$ cat src/rtl/logic_unit_pkg.sv
// Shared types and helpers for the logic unit pipeline.
// Op encoding, counter width and a width-generic bitwise evaluator.
package logic_unit_pkg;

  typedef enum logic [2:0] {
    OP_AND  = 3'd0,
    OP_OR   = 3'd1,
    OP_NOT  = 3'd2,
    OP_BUF  = 3'd3,
    OP_NAND = 3'd4,
    OP_NOR  = 3'd5,
    OP_XOR  = 3'd6,
    OP_XNOR = 3'd7
  } logic_op_t;

  localparam int OP_COUNT_W = 16;
  localparam int EVAL_W     = 64;

  // Evaluated at full width; callers truncate to their own WIDTH.
  function automatic logic [EVAL_W-1:0] logic_eval(
    input logic [EVAL_W-1:0] a,
    input logic [EVAL_W-1:0] b,
    input logic_op_t         op
  );
    logic [EVAL_W-1:0] r;
    r = '0;
    unique case (op)
      OP_AND:  r = a & b;
      OP_OR:   r = a | b;
      OP_NOT:  r = ~a;
      OP_BUF:  r = a;
      OP_NAND: r = ~(a & b);
      OP_NOR:  r = ~(a | b);
      OP_XOR:  r = a ^ b;
      OP_XNOR: r = ~(a ^ b);
      default: r = '0;
    endcase
    return r;
  endfunction

endpackage

$ cat src/rtl/logic_unit_pipe_stage.sv
// logic_pipe_stage: one valid/ready register slot holding {valid, y}.
// Ports: in_valid/in_ready/in_y upstream, out_valid/out_ready/out_y downstream.
module logic_pipe_stage #(
  parameter int WIDTH = 8
) (
  input  logic             clk,
  input  logic             rst_n,
  input  logic             in_valid,
  output logic             in_ready,
  input  logic [WIDTH-1:0] in_y,
  output logic             out_valid,
  input  logic             out_ready,
  output logic [WIDTH-1:0] out_y
);

  logic             valid_q, valid_d;
  logic [WIDTH-1:0] y_q, y_d;

  // Slot can take a beat when empty or when its content leaves now.
  assign in_ready = !valid_q || out_ready;

  always_comb begin
    valid_d = valid_q;
    y_d     = y_q;
    if (in_ready) begin
      valid_d = in_valid;
    end
    if (in_ready && in_valid) begin
      y_d = in_y;
    end
  end

  always_ff @(posedge clk) begin
    if (!rst_n) begin
      valid_q <= 1'b0;
      y_q     <= '0;
    end else begin
      valid_q <= valid_d;
      y_q     <= y_d;
    end
  end

  assign out_valid = valid_q;
  assign out_y     = y_q;

endmodule

$ cat src/rtl/logic_unit_pipe.sv
// logic_unit_pipe: bitwise op unit feeding a STAGES-deep valid/ready pipe.
// Ports: in_* operand beat, out_* result beat + flags, op_count accepts.
// Macro LOGIC_UNIT_PARITY_EN adds out_parity (XOR-reduce of out_y).
module logic_unit_pipe
  import logic_unit_pkg::*;
#(
  parameter int WIDTH  = 8,
  parameter int STAGES = 1
) (
  input  logic                  clk,
  input  logic                  rst_n,
  input  logic                  in_valid,
  output logic                  in_ready,
  input  logic [WIDTH-1:0]      in_a,
  input  logic [WIDTH-1:0]      in_b,
  input  logic [2:0]            in_op,
  output logic                  out_valid,
  input  logic                  out_ready,
  output logic [WIDTH-1:0]      out_y,
  output logic                  out_zero,
  output logic                  out_ones,
`ifdef LOGIC_UNIT_PARITY_EN
  output logic                  out_parity,
`endif
  output logic [OP_COUNT_W-1:0] op_count
);

  if (WIDTH < 1 || WIDTH > 64) begin : g_bad_width
    $error("logic_unit_pipe: WIDTH %0d out of 1..64", WIDTH);
  end
  if (STAGES < 1 || STAGES > 4) begin : g_bad_stages
    $error("logic_unit_pipe: STAGES %0d out of 1..4", STAGES);
  end

  // Index k is the link into stage k; index STAGES is the output.
  logic             v_s [STAGES+1];
  logic             r_s [STAGES+1];
  logic [WIDTH-1:0] y_s [STAGES+1];

  assign v_s[0] = in_valid;
  assign y_s[0] = WIDTH'(logic_eval(EVAL_W'(in_a), EVAL_W'(in_b),
                                    logic_op_t'(in_op)));
  assign r_s[STAGES] = out_ready;

  for (genvar k = 0; k < STAGES; k++) begin : g_stage
    logic_pipe_stage #(.WIDTH(WIDTH)) u_stage (
      .clk       (clk),
      .rst_n     (rst_n),
      .in_valid  (v_s[k]),
      .in_ready  (r_s[k]),
      .in_y      (y_s[k]),
      .out_valid (v_s[k+1]),
      .out_ready (r_s[k+1]),
      .out_y     (y_s[k+1])
    );
  end

  assign in_ready  = r_s[0];
  assign out_valid = v_s[STAGES];
  assign out_y     = y_s[STAGES];

  // Flags only assert alongside a live beat, so they read 0 out of reset.
  assign out_zero = out_valid && (out_y == '0);
  assign out_ones = out_valid && (&out_y);

  logic [OP_COUNT_W-1:0] cnt_q, cnt_d;

  always_comb begin
    cnt_d = cnt_q;
    if (in_valid && in_ready) begin
      cnt_d = cnt_q + 1'b1;
    end
  end

  always_ff @(posedge clk) begin
    if (!rst_n) begin
      cnt_q <= '0;
    end else begin
      cnt_q <= cnt_d;
    end
  end

  assign op_count = cnt_q;

`ifdef LOGIC_UNIT_PARITY_EN
  logic par_q, par_d;
  logic last_load;

  // Parity is captured with the same load that fills the last slot.
  assign last_load = v_s[STAGES-1] && r_s[STAGES-1];

  always_comb begin
    par_d = par_q;
    if (last_load) begin
      par_d = ^y_s[STAGES-1];
    end
  end

  always_ff @(posedge clk) begin
    if (!rst_n) begin
      par_q <= 1'b0;
    end else begin
      par_q <= par_d;
    end
  end

  assign out_parity = par_q;
`endif

endmodule

$ cat config.mk
export PLATFORM = asap7
export DESIGN_NAME = logic_unit_pipe
export DESIGN_NICKNAME = d
export VERILOG_FILES = /design/src/rtl/logic_unit_pkg.sv /design/src/rtl/logic_unit_pipe_stage.sv /design/src/rtl/logic_unit_pipe.sv
export SDC_FILE = /design/constraint.sdc
export NUM_CORES = 1
export LEC_CHECK = 0
export BUFFER_PORTS_ARGS = -buffer_cell BUFx3_ASAP7_75t_R
export CAP_MARGIN = 25
export CORE_ASPECT_RATIO = 0.6
export CORE_UTILIZATION = 50
export CORNER = BC
export DETAILED_ROUTE_END_ITERATION = 10
export PLACE_DENSITY = 0.81
export SYNTH_ARGS = -nofsm -noshare
export SYNTH_HDL_FRONTEND = slang
export SYNTH_SLANG_ARGS = --single-unit
$ cat constraint.sdc
# times in ps, capacitances in fF
create_clock -name clk -period 531 [get_ports clk]
set_input_delay 106.2 -clock clk [delete_from_list [all_inputs] [get_ports clk]]
set_output_delay 106.2 -clock clk [all_outputs]
set_load 0.5 [all_outputs]
==> results of run 1 <==
## layout by cell type (no fill, tap or decap), types with 3 or more instances in the layout
master    instances
NAND2x1          25
OA211x2          23
XNOR2x2          11
OR4x1            15
BUFx2             3
BUFx3            50
AND2x2           21
OR3x1            10
AND3x1           22
NOR2x1            9
AO21x1           17
DFFHQNx1         25
OA21x2            7
INVx1            38
## power breakdown
part           switching, W  internal [W]  leakage (nW)
Combinational     0.0000204     0.0000293          17.1
Clock             0.0000215     0.0000206         0.359
Sequential       0.00000398     0.0000741          4.07
Total             0.0000459      0.000124          21.5
## Yosys cell counts (all sizes together)
master,number
NAND2,25
OR4,15
NOR2,9
AND2,21
AND3,22
OR5,1
XOR2,1
OR2,2
BUF,19
XNOR2,12
AO221,1
OA211,23
OAI21,2
OR3,10
AO21,17
AND4,2
DFFHQN,25
INV,39
OA21,7
## critical path: stages (launching register included)
cell and delay, ps:
DFFHQNx1 51, OR4x1 32, OR4x1 27, INVx1 7
BUFx3 12
## cells by family (layout without fill, tap and decap cells)
kind of cell           after synthesis  in the layout  synth area share [%]
XOR/XNOR                            13             13                  7.64
buffers and inverters               58             93                  11.7
AO/OA/AOI/OAI                       50             50                  19.1
flip-flops                          25             25                  26.5
AND/OR/NAND/NOR                    107            107                  35.0
## registers in the layout, summed over array words and instances (netlist names)
name	cells
op_count	16
g_stage.u_stage.out_valid	1
g_stage.u_stage.out_y	8
## stage by stage
stage,setup slack [ps],hold WS [ps]
after floorplan,285,46.2
after detailed placement,225,48.6
after global placement,229,47.8
after CTS,259,49.8
final,258,50.3
after global routing,254,51.8
## per-layer routing
layer	vias to the layer above	global-route usage, %	wire length, microns
M3	99	12.4	222
M4	29	2.63	41
M6	0	0	0
M1	912	-	-
M7	-	0	0
M2	1132	18.0	232
M5	0	1.70	22
## layout make-up
| class | instances | area (sq um) |
|---|---|---|
| fill | 302 | 19.3 |
| tap | 40 | 1.17 |
| clock buffer | 4 | 0.452 |
| sequential | 25 | 7.29 |
| multi-input combinational | 170 | 17.0 |
| timing repair buffer | 50 | 4.37 |
| inverter | 39 | 1.72 |
## path summary, 6_finish.rpt
| kind | start | to | slack [ps] | cells after the start |
|---|---|---|---|---|
| min | op_count[4] | op_count[4] | 50 | 2 |
| min reg2reg | op_count[4] | op_count[4] | 50 | 2 |
| max | g_stage[0].u_stage.out_valid | out_ones | 258 | 4 |
| max reg2reg | g_stage[0].u_stage.out_valid | op_count[9] | 293 | 5 |
==> impl_results.md, run 1 <==
* Status: completed
* H-tree depth at 1
* I/O Pins at 51
* CTS tree: built
* Cell Area, Placed at 31.6 sq um
* Final core utilization at 62.4%
* Grt total ovfl at 0
* Max-slew violation count at 0
* Number of global-route vias before repair at 2059
* CP Launch Type: register
* DR vias at 2172
* Placer congestion estimate at 0.525
* Min cycle time layout at 273 ps
* Worst-Margin Slew at 132 ps
* Worst EP required at 425 ps
* Nets at 312
* DRT antenna net count at 0
* Clock buffer depth at 2
* Post-Route WL at 518 microns
* TritonRoute pass-1 iters at 4
* Row count at 20
* GR Util All Layers at 7.11%
* Routed len/inst at 1.58 microns
* # setup viols final at 0
* Inserted Diodes at 0
* Sequential area share after synthesis at 26.5%
* Syn avg cell area at 0.109 sq um
* First-pass GRT wire length at 859 microns
* Leak at 21.5 nW
* # Post-CTS Setup Buffers at 0
* Die outline width at 11.6 microns
* CP arrival at 167 ps
* Post-CTS sizing at 0
* YS warnings at 1
* Post-synthesis register bit count at 25
* Post-CTS Hold Buffers at 0
* Skew final at 3.23 ps
* Crit end category: output port
* Synthesized instance count at 253
* Largest net degree at the start of global routing at 34
* Clock sink total at 25
* CTS Buf Count at 3
* Mapped cell area at 27.5 sq um
* DP Wirelength at 408 microns
* Main area contributors after synthesis: DFFHQNx1 (27%), OA211x2 (9.8%), NAND2x1 (8.0%)
* DP Cell Count at 324
* P&R area growth vs syn at 16.4%
* Top cell type by total area after synthesis: DFFHQNx1
* Power per cell area at 5310 nW/um^2
* Clock Tree Root: BUFx2
* DRC violations left at 0
* Max cap viols at 0
* RSZ-0062 raised after global routing: false
* Worst vdd ir at 2.96 mV
* Setup TNS at 0 ps
* PortBufs at 50
* Hold Crit Class: reg2reg
* Share of cells above drive strength 1 at 41.7%
* Post-synthesis cell type count at 23
* Initial core utilization at 53.6%
* Clock Pin Slew Worst Setup and Hold Paths at 30 ps
* DR vias/cell at 6.62
* Final Hold Vio Count at 0
* Slew HR at 58.6%
* Share of the synthesized area in the top cell type at 26.5%
* Drt initial violations at 88
* Post-route cell area at 32.0 sq um
* Critical Path Fanout Max at 4
* Core Region at 51.3 sq um
* Setup Crit Path Kind: reg2out
* Chip Height at 7.74 microns
* Die area at 89.6 sq um
* Max Fclk at 3660 MHz
* Post-Syn Nets at 276
* Clock Latency Late Sink at 37 ps
* Total power at 0.000170 W
* Period utilisation layout at 51.5%
* Fin cells at 328
Power figures use the tool's default switching activity.
==> run 2, diff against run 1 <==
--- a/config.mk
+++ b/config.mk
@@ -8,10 +8,10 @@
 export BUFFER_PORTS_ARGS = -buffer_cell BUFx3_ASAP7_75t_R
 export CAP_MARGIN = 25
 export CORE_ASPECT_RATIO = 0.6
-export CORE_UTILIZATION = 50
+export CORE_UTILIZATION = 49
 export CORNER = BC
 export DETAILED_ROUTE_END_ITERATION = 10
-export PLACE_DENSITY = 0.81
+export PLACE_DENSITY = 0.83
 export SYNTH_ARGS = -nofsm -noshare
 export SYNTH_HDL_FRONTEND = slang
 export SYNTH_SLANG_ARGS = --single-unit
==> constraint.sdc (replaced) <==
# times in ps, capacitances in fF
create_clock -name clk -period 250 [get_ports clk]
set_input_delay 50 -clock clk [delete_from_list [all_inputs] [get_ports clk]]
set_output_delay 50 -clock clk [all_outputs]
set_load 0.5 [all_outputs]
==> run 2 against run 1 <==
Setup slack lost 220 ps. Critical path type unchanged. First-iteration DRC count grew 11%. Final area grew 0.23%. Count of clock-buffer cells in the layout is the same. Largest cell class unchanged. Core utilization shrank 3.5 points. Sequential power grew 110%. Clock skew is essentially flat. Via count grew 3.9%. Critical path depth is the same.
==> impl_results.md, run 2 (synthesis gave the netlist of run 1 again) <==
* Status: completed
* Post-CTS sizing at 0
* Crit-path max cell delay at 51 ps
* # Post-CTS Setup Buffers at 0
* Hold Crit Class: in2reg
* Number of global-route vias before repair at 2020
* Sequential share of power at 49.0%
* Power per cell area at 10600 nW/um^2
* Post-Route WL at 525 microns
* DR vias at 2256
* GR Util All Layers at 7.02%
* Final Hold Vio Count at 0
* Placer congestion estimate at 0.529
* Skew final at 3.19 ps
* Clock Pin Slew Worst Setup and Hold Paths at 30 ps
* CP cell instances: OR4x1, OR4x1, INVx1, BUFx3
* Max reg flops at 16
* Max-slew violation count at 0
* Setup TNS at 0 ps
* DRT antenna net count at 0
* Post-CTS Hold Buffers at 0
* CP Launch Type: register
* CP arrival at 165 ps
* Share of cells above drive strength 1 at 42.1%
* Switching part of the total power at 28.7%
* Commonest non-fill, non-tap cell in the layout: BUFx3
* Net Switching at 0.0000973 W
* DP Cell Count at 328
* First-pass GRT wire length at 851 microns
* Worst R2R Start: op_count[1]
* CTS tree: built
* Worst EP required at 200 ps
* Core Region at 54.5 sq um
* CP most frequent cell: OR4x1
* Min cycle time layout at 215 ps
* Hold path startpoint: in_valid
* Fin cells at 332
* Clock sink total at 25
* Clock buffer depth at 2
* Worst vdd ir at 3.75 mV
* Period utilisation layout at 86.1%
* Critical Path Fanout Max at 4
* Routed len/inst at 1.58 microns
* Max Fclk at 4650 MHz
* Die outline width at 11.7 microns
* # setup viols final at 0
* WP buf/inv at 2
* Part of the power in the clock network at 19.7%
* Clock Latency Late Sink at 37 ps
* Max stage delay cell, worst path: DFFHQNx1
* Worst slack, placed at 23.1 ps
* DR vias/cell at 6.80
* Grt total ovfl at 0
* Commonest cells after routing, fill and taps aside: BUFx3 (52), INVx1 (38), NAND2x1 (25), DFFHQNx1 (25), OA211x2 (23)
* Die area at 91.1 sq um
* RSZ-0062 raised after global routing: false
* Drt initial violations at 98
* DRC violations left at 0
* Critical Path Start: g_stage[0].u_stage.out_valid
* CTS Buf Count at 3
* Total power at 0.000338 W
* Largest net degree at the start of global routing at 26
* Crit end category: output port
* CP delay by family, top: simple AND/OR/NAND/NOR gates
* Slew HR at 76.8%
* Power Internal at 0.000241 W
* H-tree depth at 1
* DP Wirelength at 409 microns
* Fillers at 311
* Setup Crit Path Kind: reg2out
* Leak at 21.4 nW
* I/O Pins at 51
* Chip Height at 7.80 microns
* Initial core utilization at 50.5%
* TritonRoute pass-1 iters at 2
* Final WS setup at 34.7 ps
* P&R area growth vs syn at 16.6%
* Final core utilization at 58.9%
* Worst-Margin Slew at 74.4 ps
* Nets at 314
* Clock Tree Root: BUFx2
* Logic pwr share at 31.3%
* PortBufs at 50
* Inserted Diodes at 0
* Row count at 21
* Max cap viols at 0
[run 2: cell count changes in the layout (fill, tap and decap cells not counted), sizes merged]
cell	before	now
BUF	54	56
[run 2: path summary, 6_finish.rpt]
| kind | slack (ps) | end | cells past startpoint |
|---|---|---|---|
| setup / recovery | 35 | out_ones | 4 |
| hold / removal | 26 | g_stage[0].u_stage.out_valid | 2 |
| setup reg to reg | 44 | op_count[9] | 5 |
| hold reg to reg | 50 | op_count[11] | 2 |
[run 2: final cells by class]
cell class | count | area (sq um) | share of cell area [%]
flip-flops and latches | 25 | 7.29 | 22.7
clock buffers | 4 | 0.292 | 0.909
repair buffers | 52 | 4.55 | 14.2
multi-input cells | 170 | 17.0 | 53.0
inverters | 39 | 1.72 | 5.36
well taps | 42 | 1.22 | 3.82
[run 2: metrics by stage]
step           instance area [sq um]  hold WS, ps
2_1_floorplan                   27.5         46.2
3_3_place_gp                    31.8         47.3
3_5_place_dp                    31.8         48.3
4_1_cts                         32.1         25.7
5_1_grt                         32.1         25.0
6_report                        32.1         25.9
[run 2: power by group through the flow]
stage                     clock network (W)  registers [W]   logic, W
final                             0.0000668       0.000166   0.000106
after global routing              0.0000704       0.000166   0.000110
after CTS                         0.0000665       0.000166   0.000106
after detailed placement                  0       0.000172   0.000106
after global placement                    0       0.000172   0.000105
after floorplan                           0       0.000170  0.0000794
[run 2: metal layers]
layer | global-route usage [%] | wire length (microns) | up-vias | part of all wire [%]
M7 | 0 | 0 | - | 0
M6 | 0 | 0 | 0 | 0
M5 | 1.65 | 22 | 0 | 4.2
M4 | 2.98 | 57 | 33 | 11
M3 | 12.5 | 221 | 132 | 42
M2 | 17.2 | 222 | 1175 | 42
M1 | - | - | 916 | -
==> run 3, diff against run 2 <==
--- a/config.mk
+++ b/config.mk
@@ -10,6 +10,7 @@
 export CORE_ASPECT_RATIO = 0.6
 export CORE_UTILIZATION = 49
 export CORNER = BC
+export CTS_BUF_LIST = BUFx16f_ASAP7_75t_R
 export DETAILED_ROUTE_END_ITERATION = 10
 export PLACE_DENSITY = 0.83
 export SYNTH_ARGS = -nofsm -noshare
==> run 3 against run 2 <==
Flip-flop and latch count unchanged. Combinational power about the same. Die area unchanged. Fmax is 5.5% higher. Critical path type unchanged. Largest power group unchanged.
==> impl_results.md, run 3 (synthesis gave the netlist of run 1 again) <==
* Status: completed
* Initial core utilization at 50.5%
* Leak at 22.3 nW
* Clock sink total at 25
* CTS tree: built
* TritonRoute pass-1 iters at 4
* Crit-path max cell delay at 46 ps
* Part of the power in the clock network at 37.6%
* Worst vdd ir at 7.15 mV
* # Post-CTS Setup Buffers at 0
* Power Internal at 0.000332 W
* GR Util All Layers at 7.15%
* Post-CTS sizing at 0
* Grt total ovfl at 0
* Post-CTS Hold Buffers at 0
* Drt initial violations at 72
* CP delay by family, top: simple AND/OR/NAND/NOR gates
* Number of global-route vias before repair at 2037
* DRC violations left at 0
* WP buf/inv at 2
* M3 wire length at 230 microns
* M2 wire length at 224 microns
* PortBufs at 50
* Clock Latency Late Sink at 29 ps
* DRT antenna net count at 0
* CP most frequent cell: OR4x1
* Period utilisation layout at 81.6%
* Largest net degree at the start of global routing at 26
* I/O Pins at 51
* Die area at 91.1 sq um
* Worst slack, placed at 23.1 ps
* Max Fclk at 4900 MHz
* CP cell instances: OR4x1, OR4x1, INVx1, BUFx3
* Crit end category: output port
* WL M4 at 57 microns
* DP Wirelength at 409 microns
* H-tree depth at 1
* Clock Pin Slew Worst Setup and Hold Paths at 9 ps
* Max reg flops at 16
* Net Switching at 0.000107 W
* Commonest cells after routing, fill and taps aside: BUFx3 (52), INVx1 (39), NAND2x1 (25), DFFHQNx1 (25), OA211x2 (23)
* Inserted Diodes at 0
* Chip Height at 7.80 microns
* First-pass GRT wire length at 866 microns
* Power per cell area at 13400 nW/um^2
* CP Launch Type: register
* Nets at 314
* Skew final at 1.86 ps
* Max cap viols at 0
* CTS Buf Count at 3
* P&R area growth vs syn at 19.2%
* Min cycle time layout at 204 ps
* Worst-Margin Slew at 74.8 ps
* Setup TNS at 0 ps
* Clock buffer depth at 2
* Hold Crit Class: in2reg
* RSZ-0062 raised after global routing: false
* Routed len/inst at 1.61 microns
* DR vias/cell at 6.74
* Commonest non-fill, non-tap cell in the layout: BUFx3
* Placer congestion estimate at 0.529
* Share of cells above drive strength 1 at 41.7%
* Sequential share of power at 38.3%
* Switching part of the total power at 24.3%
* Logic pwr share at 24.1%
* Clock Tree Root: BUFx16f
* Setup Crit Path Kind: reg2out
* Max-slew violation count at 0
* DR vias at 2238
* Die outline width at 11.7 microns
* Post-Route WL at 535 microns
* Slew HR at 76.6%
* CP arrival at 154 ps
* # setup viols final at 0
* Worst EP required at 200 ps
* Row count at 21
* Final WS setup at 45.9 ps
* Core Region at 54.5 sq um
* Max stage delay cell, worst path: DFFHQNx1
* Critical Path Fanout Max at 4
* Final Hold Vio Count at 0
-- run 3: metal layers --
metal,global-route usage (%),up-vias
M5,1.65,2
M2,17.4,1150
M3,12.9,136
M6,0,0
M1,-,916
M7,0,-
M4,2.98,34
-- run 3: power by group through the flow --
| stage | clock network (W) | registers (W) | logic [W] |
|---|---|---|---|
| after CTS | 0.000165 | 0.000168 | 0.000106 |
| after detailed placement | 0 | 0.000172 | 0.000106 |
| after global placement | 0 | 0.000172 | 0.000105 |
| after global routing | 0.000171 | 0.000168 | 0.000110 |
| final | 0.000165 | 0.000168 | 0.000106 |
| after floorplan | 0 | 0.000170 | 0.0000794 |
-- run 3: cell type report --
cell class                      count  area (sq um)
Fill cell                         301          21.7
Tap cell                           42          1.22
Clock inverter                      1        0.0437
Multi-Input combinational cell    170          17.0
Sequential cell                    25          7.29
Inverter                           39          1.72
Timing Repair Buffer               52          4.55
Clock buffer                        3         0.962
-- run 3: stage by stage --
step | instance area [sq um] | std cells | util (%) | hold WS [ps] | power (W)
global placement | 31.8 | 328 | 58.3 | 47.3 | 0.000277
CTS | 32.8 | 332 | 60.2 | 37.2 | 0.000440
detailed placement | 31.8 | 328 | 58.3 | 48.3 | 0.000278
floorplan | 27.5 | 253 | - | 46.2 | 0.000250
finish | 32.8 | 332 | 60.2 | 37.8 | 0.000439
global route | 32.8 | 332 | 60.2 | 36.8 | 0.000449
-- run 3: worst paths after layout --
kind              slack [ps]  cells after the start                          from                      endpoint
setup / recovery          46                      4  g_stage[0].u_stage.out_valid                      out_ones
hold / removal            38                      2                      in_valid  g_stage[0].u_stage.out_valid
setup reg to reg          48                      5                   op_count[1]                   op_count[9]
hold reg to reg           49                      2                  op_count[11]                  op_count[11]
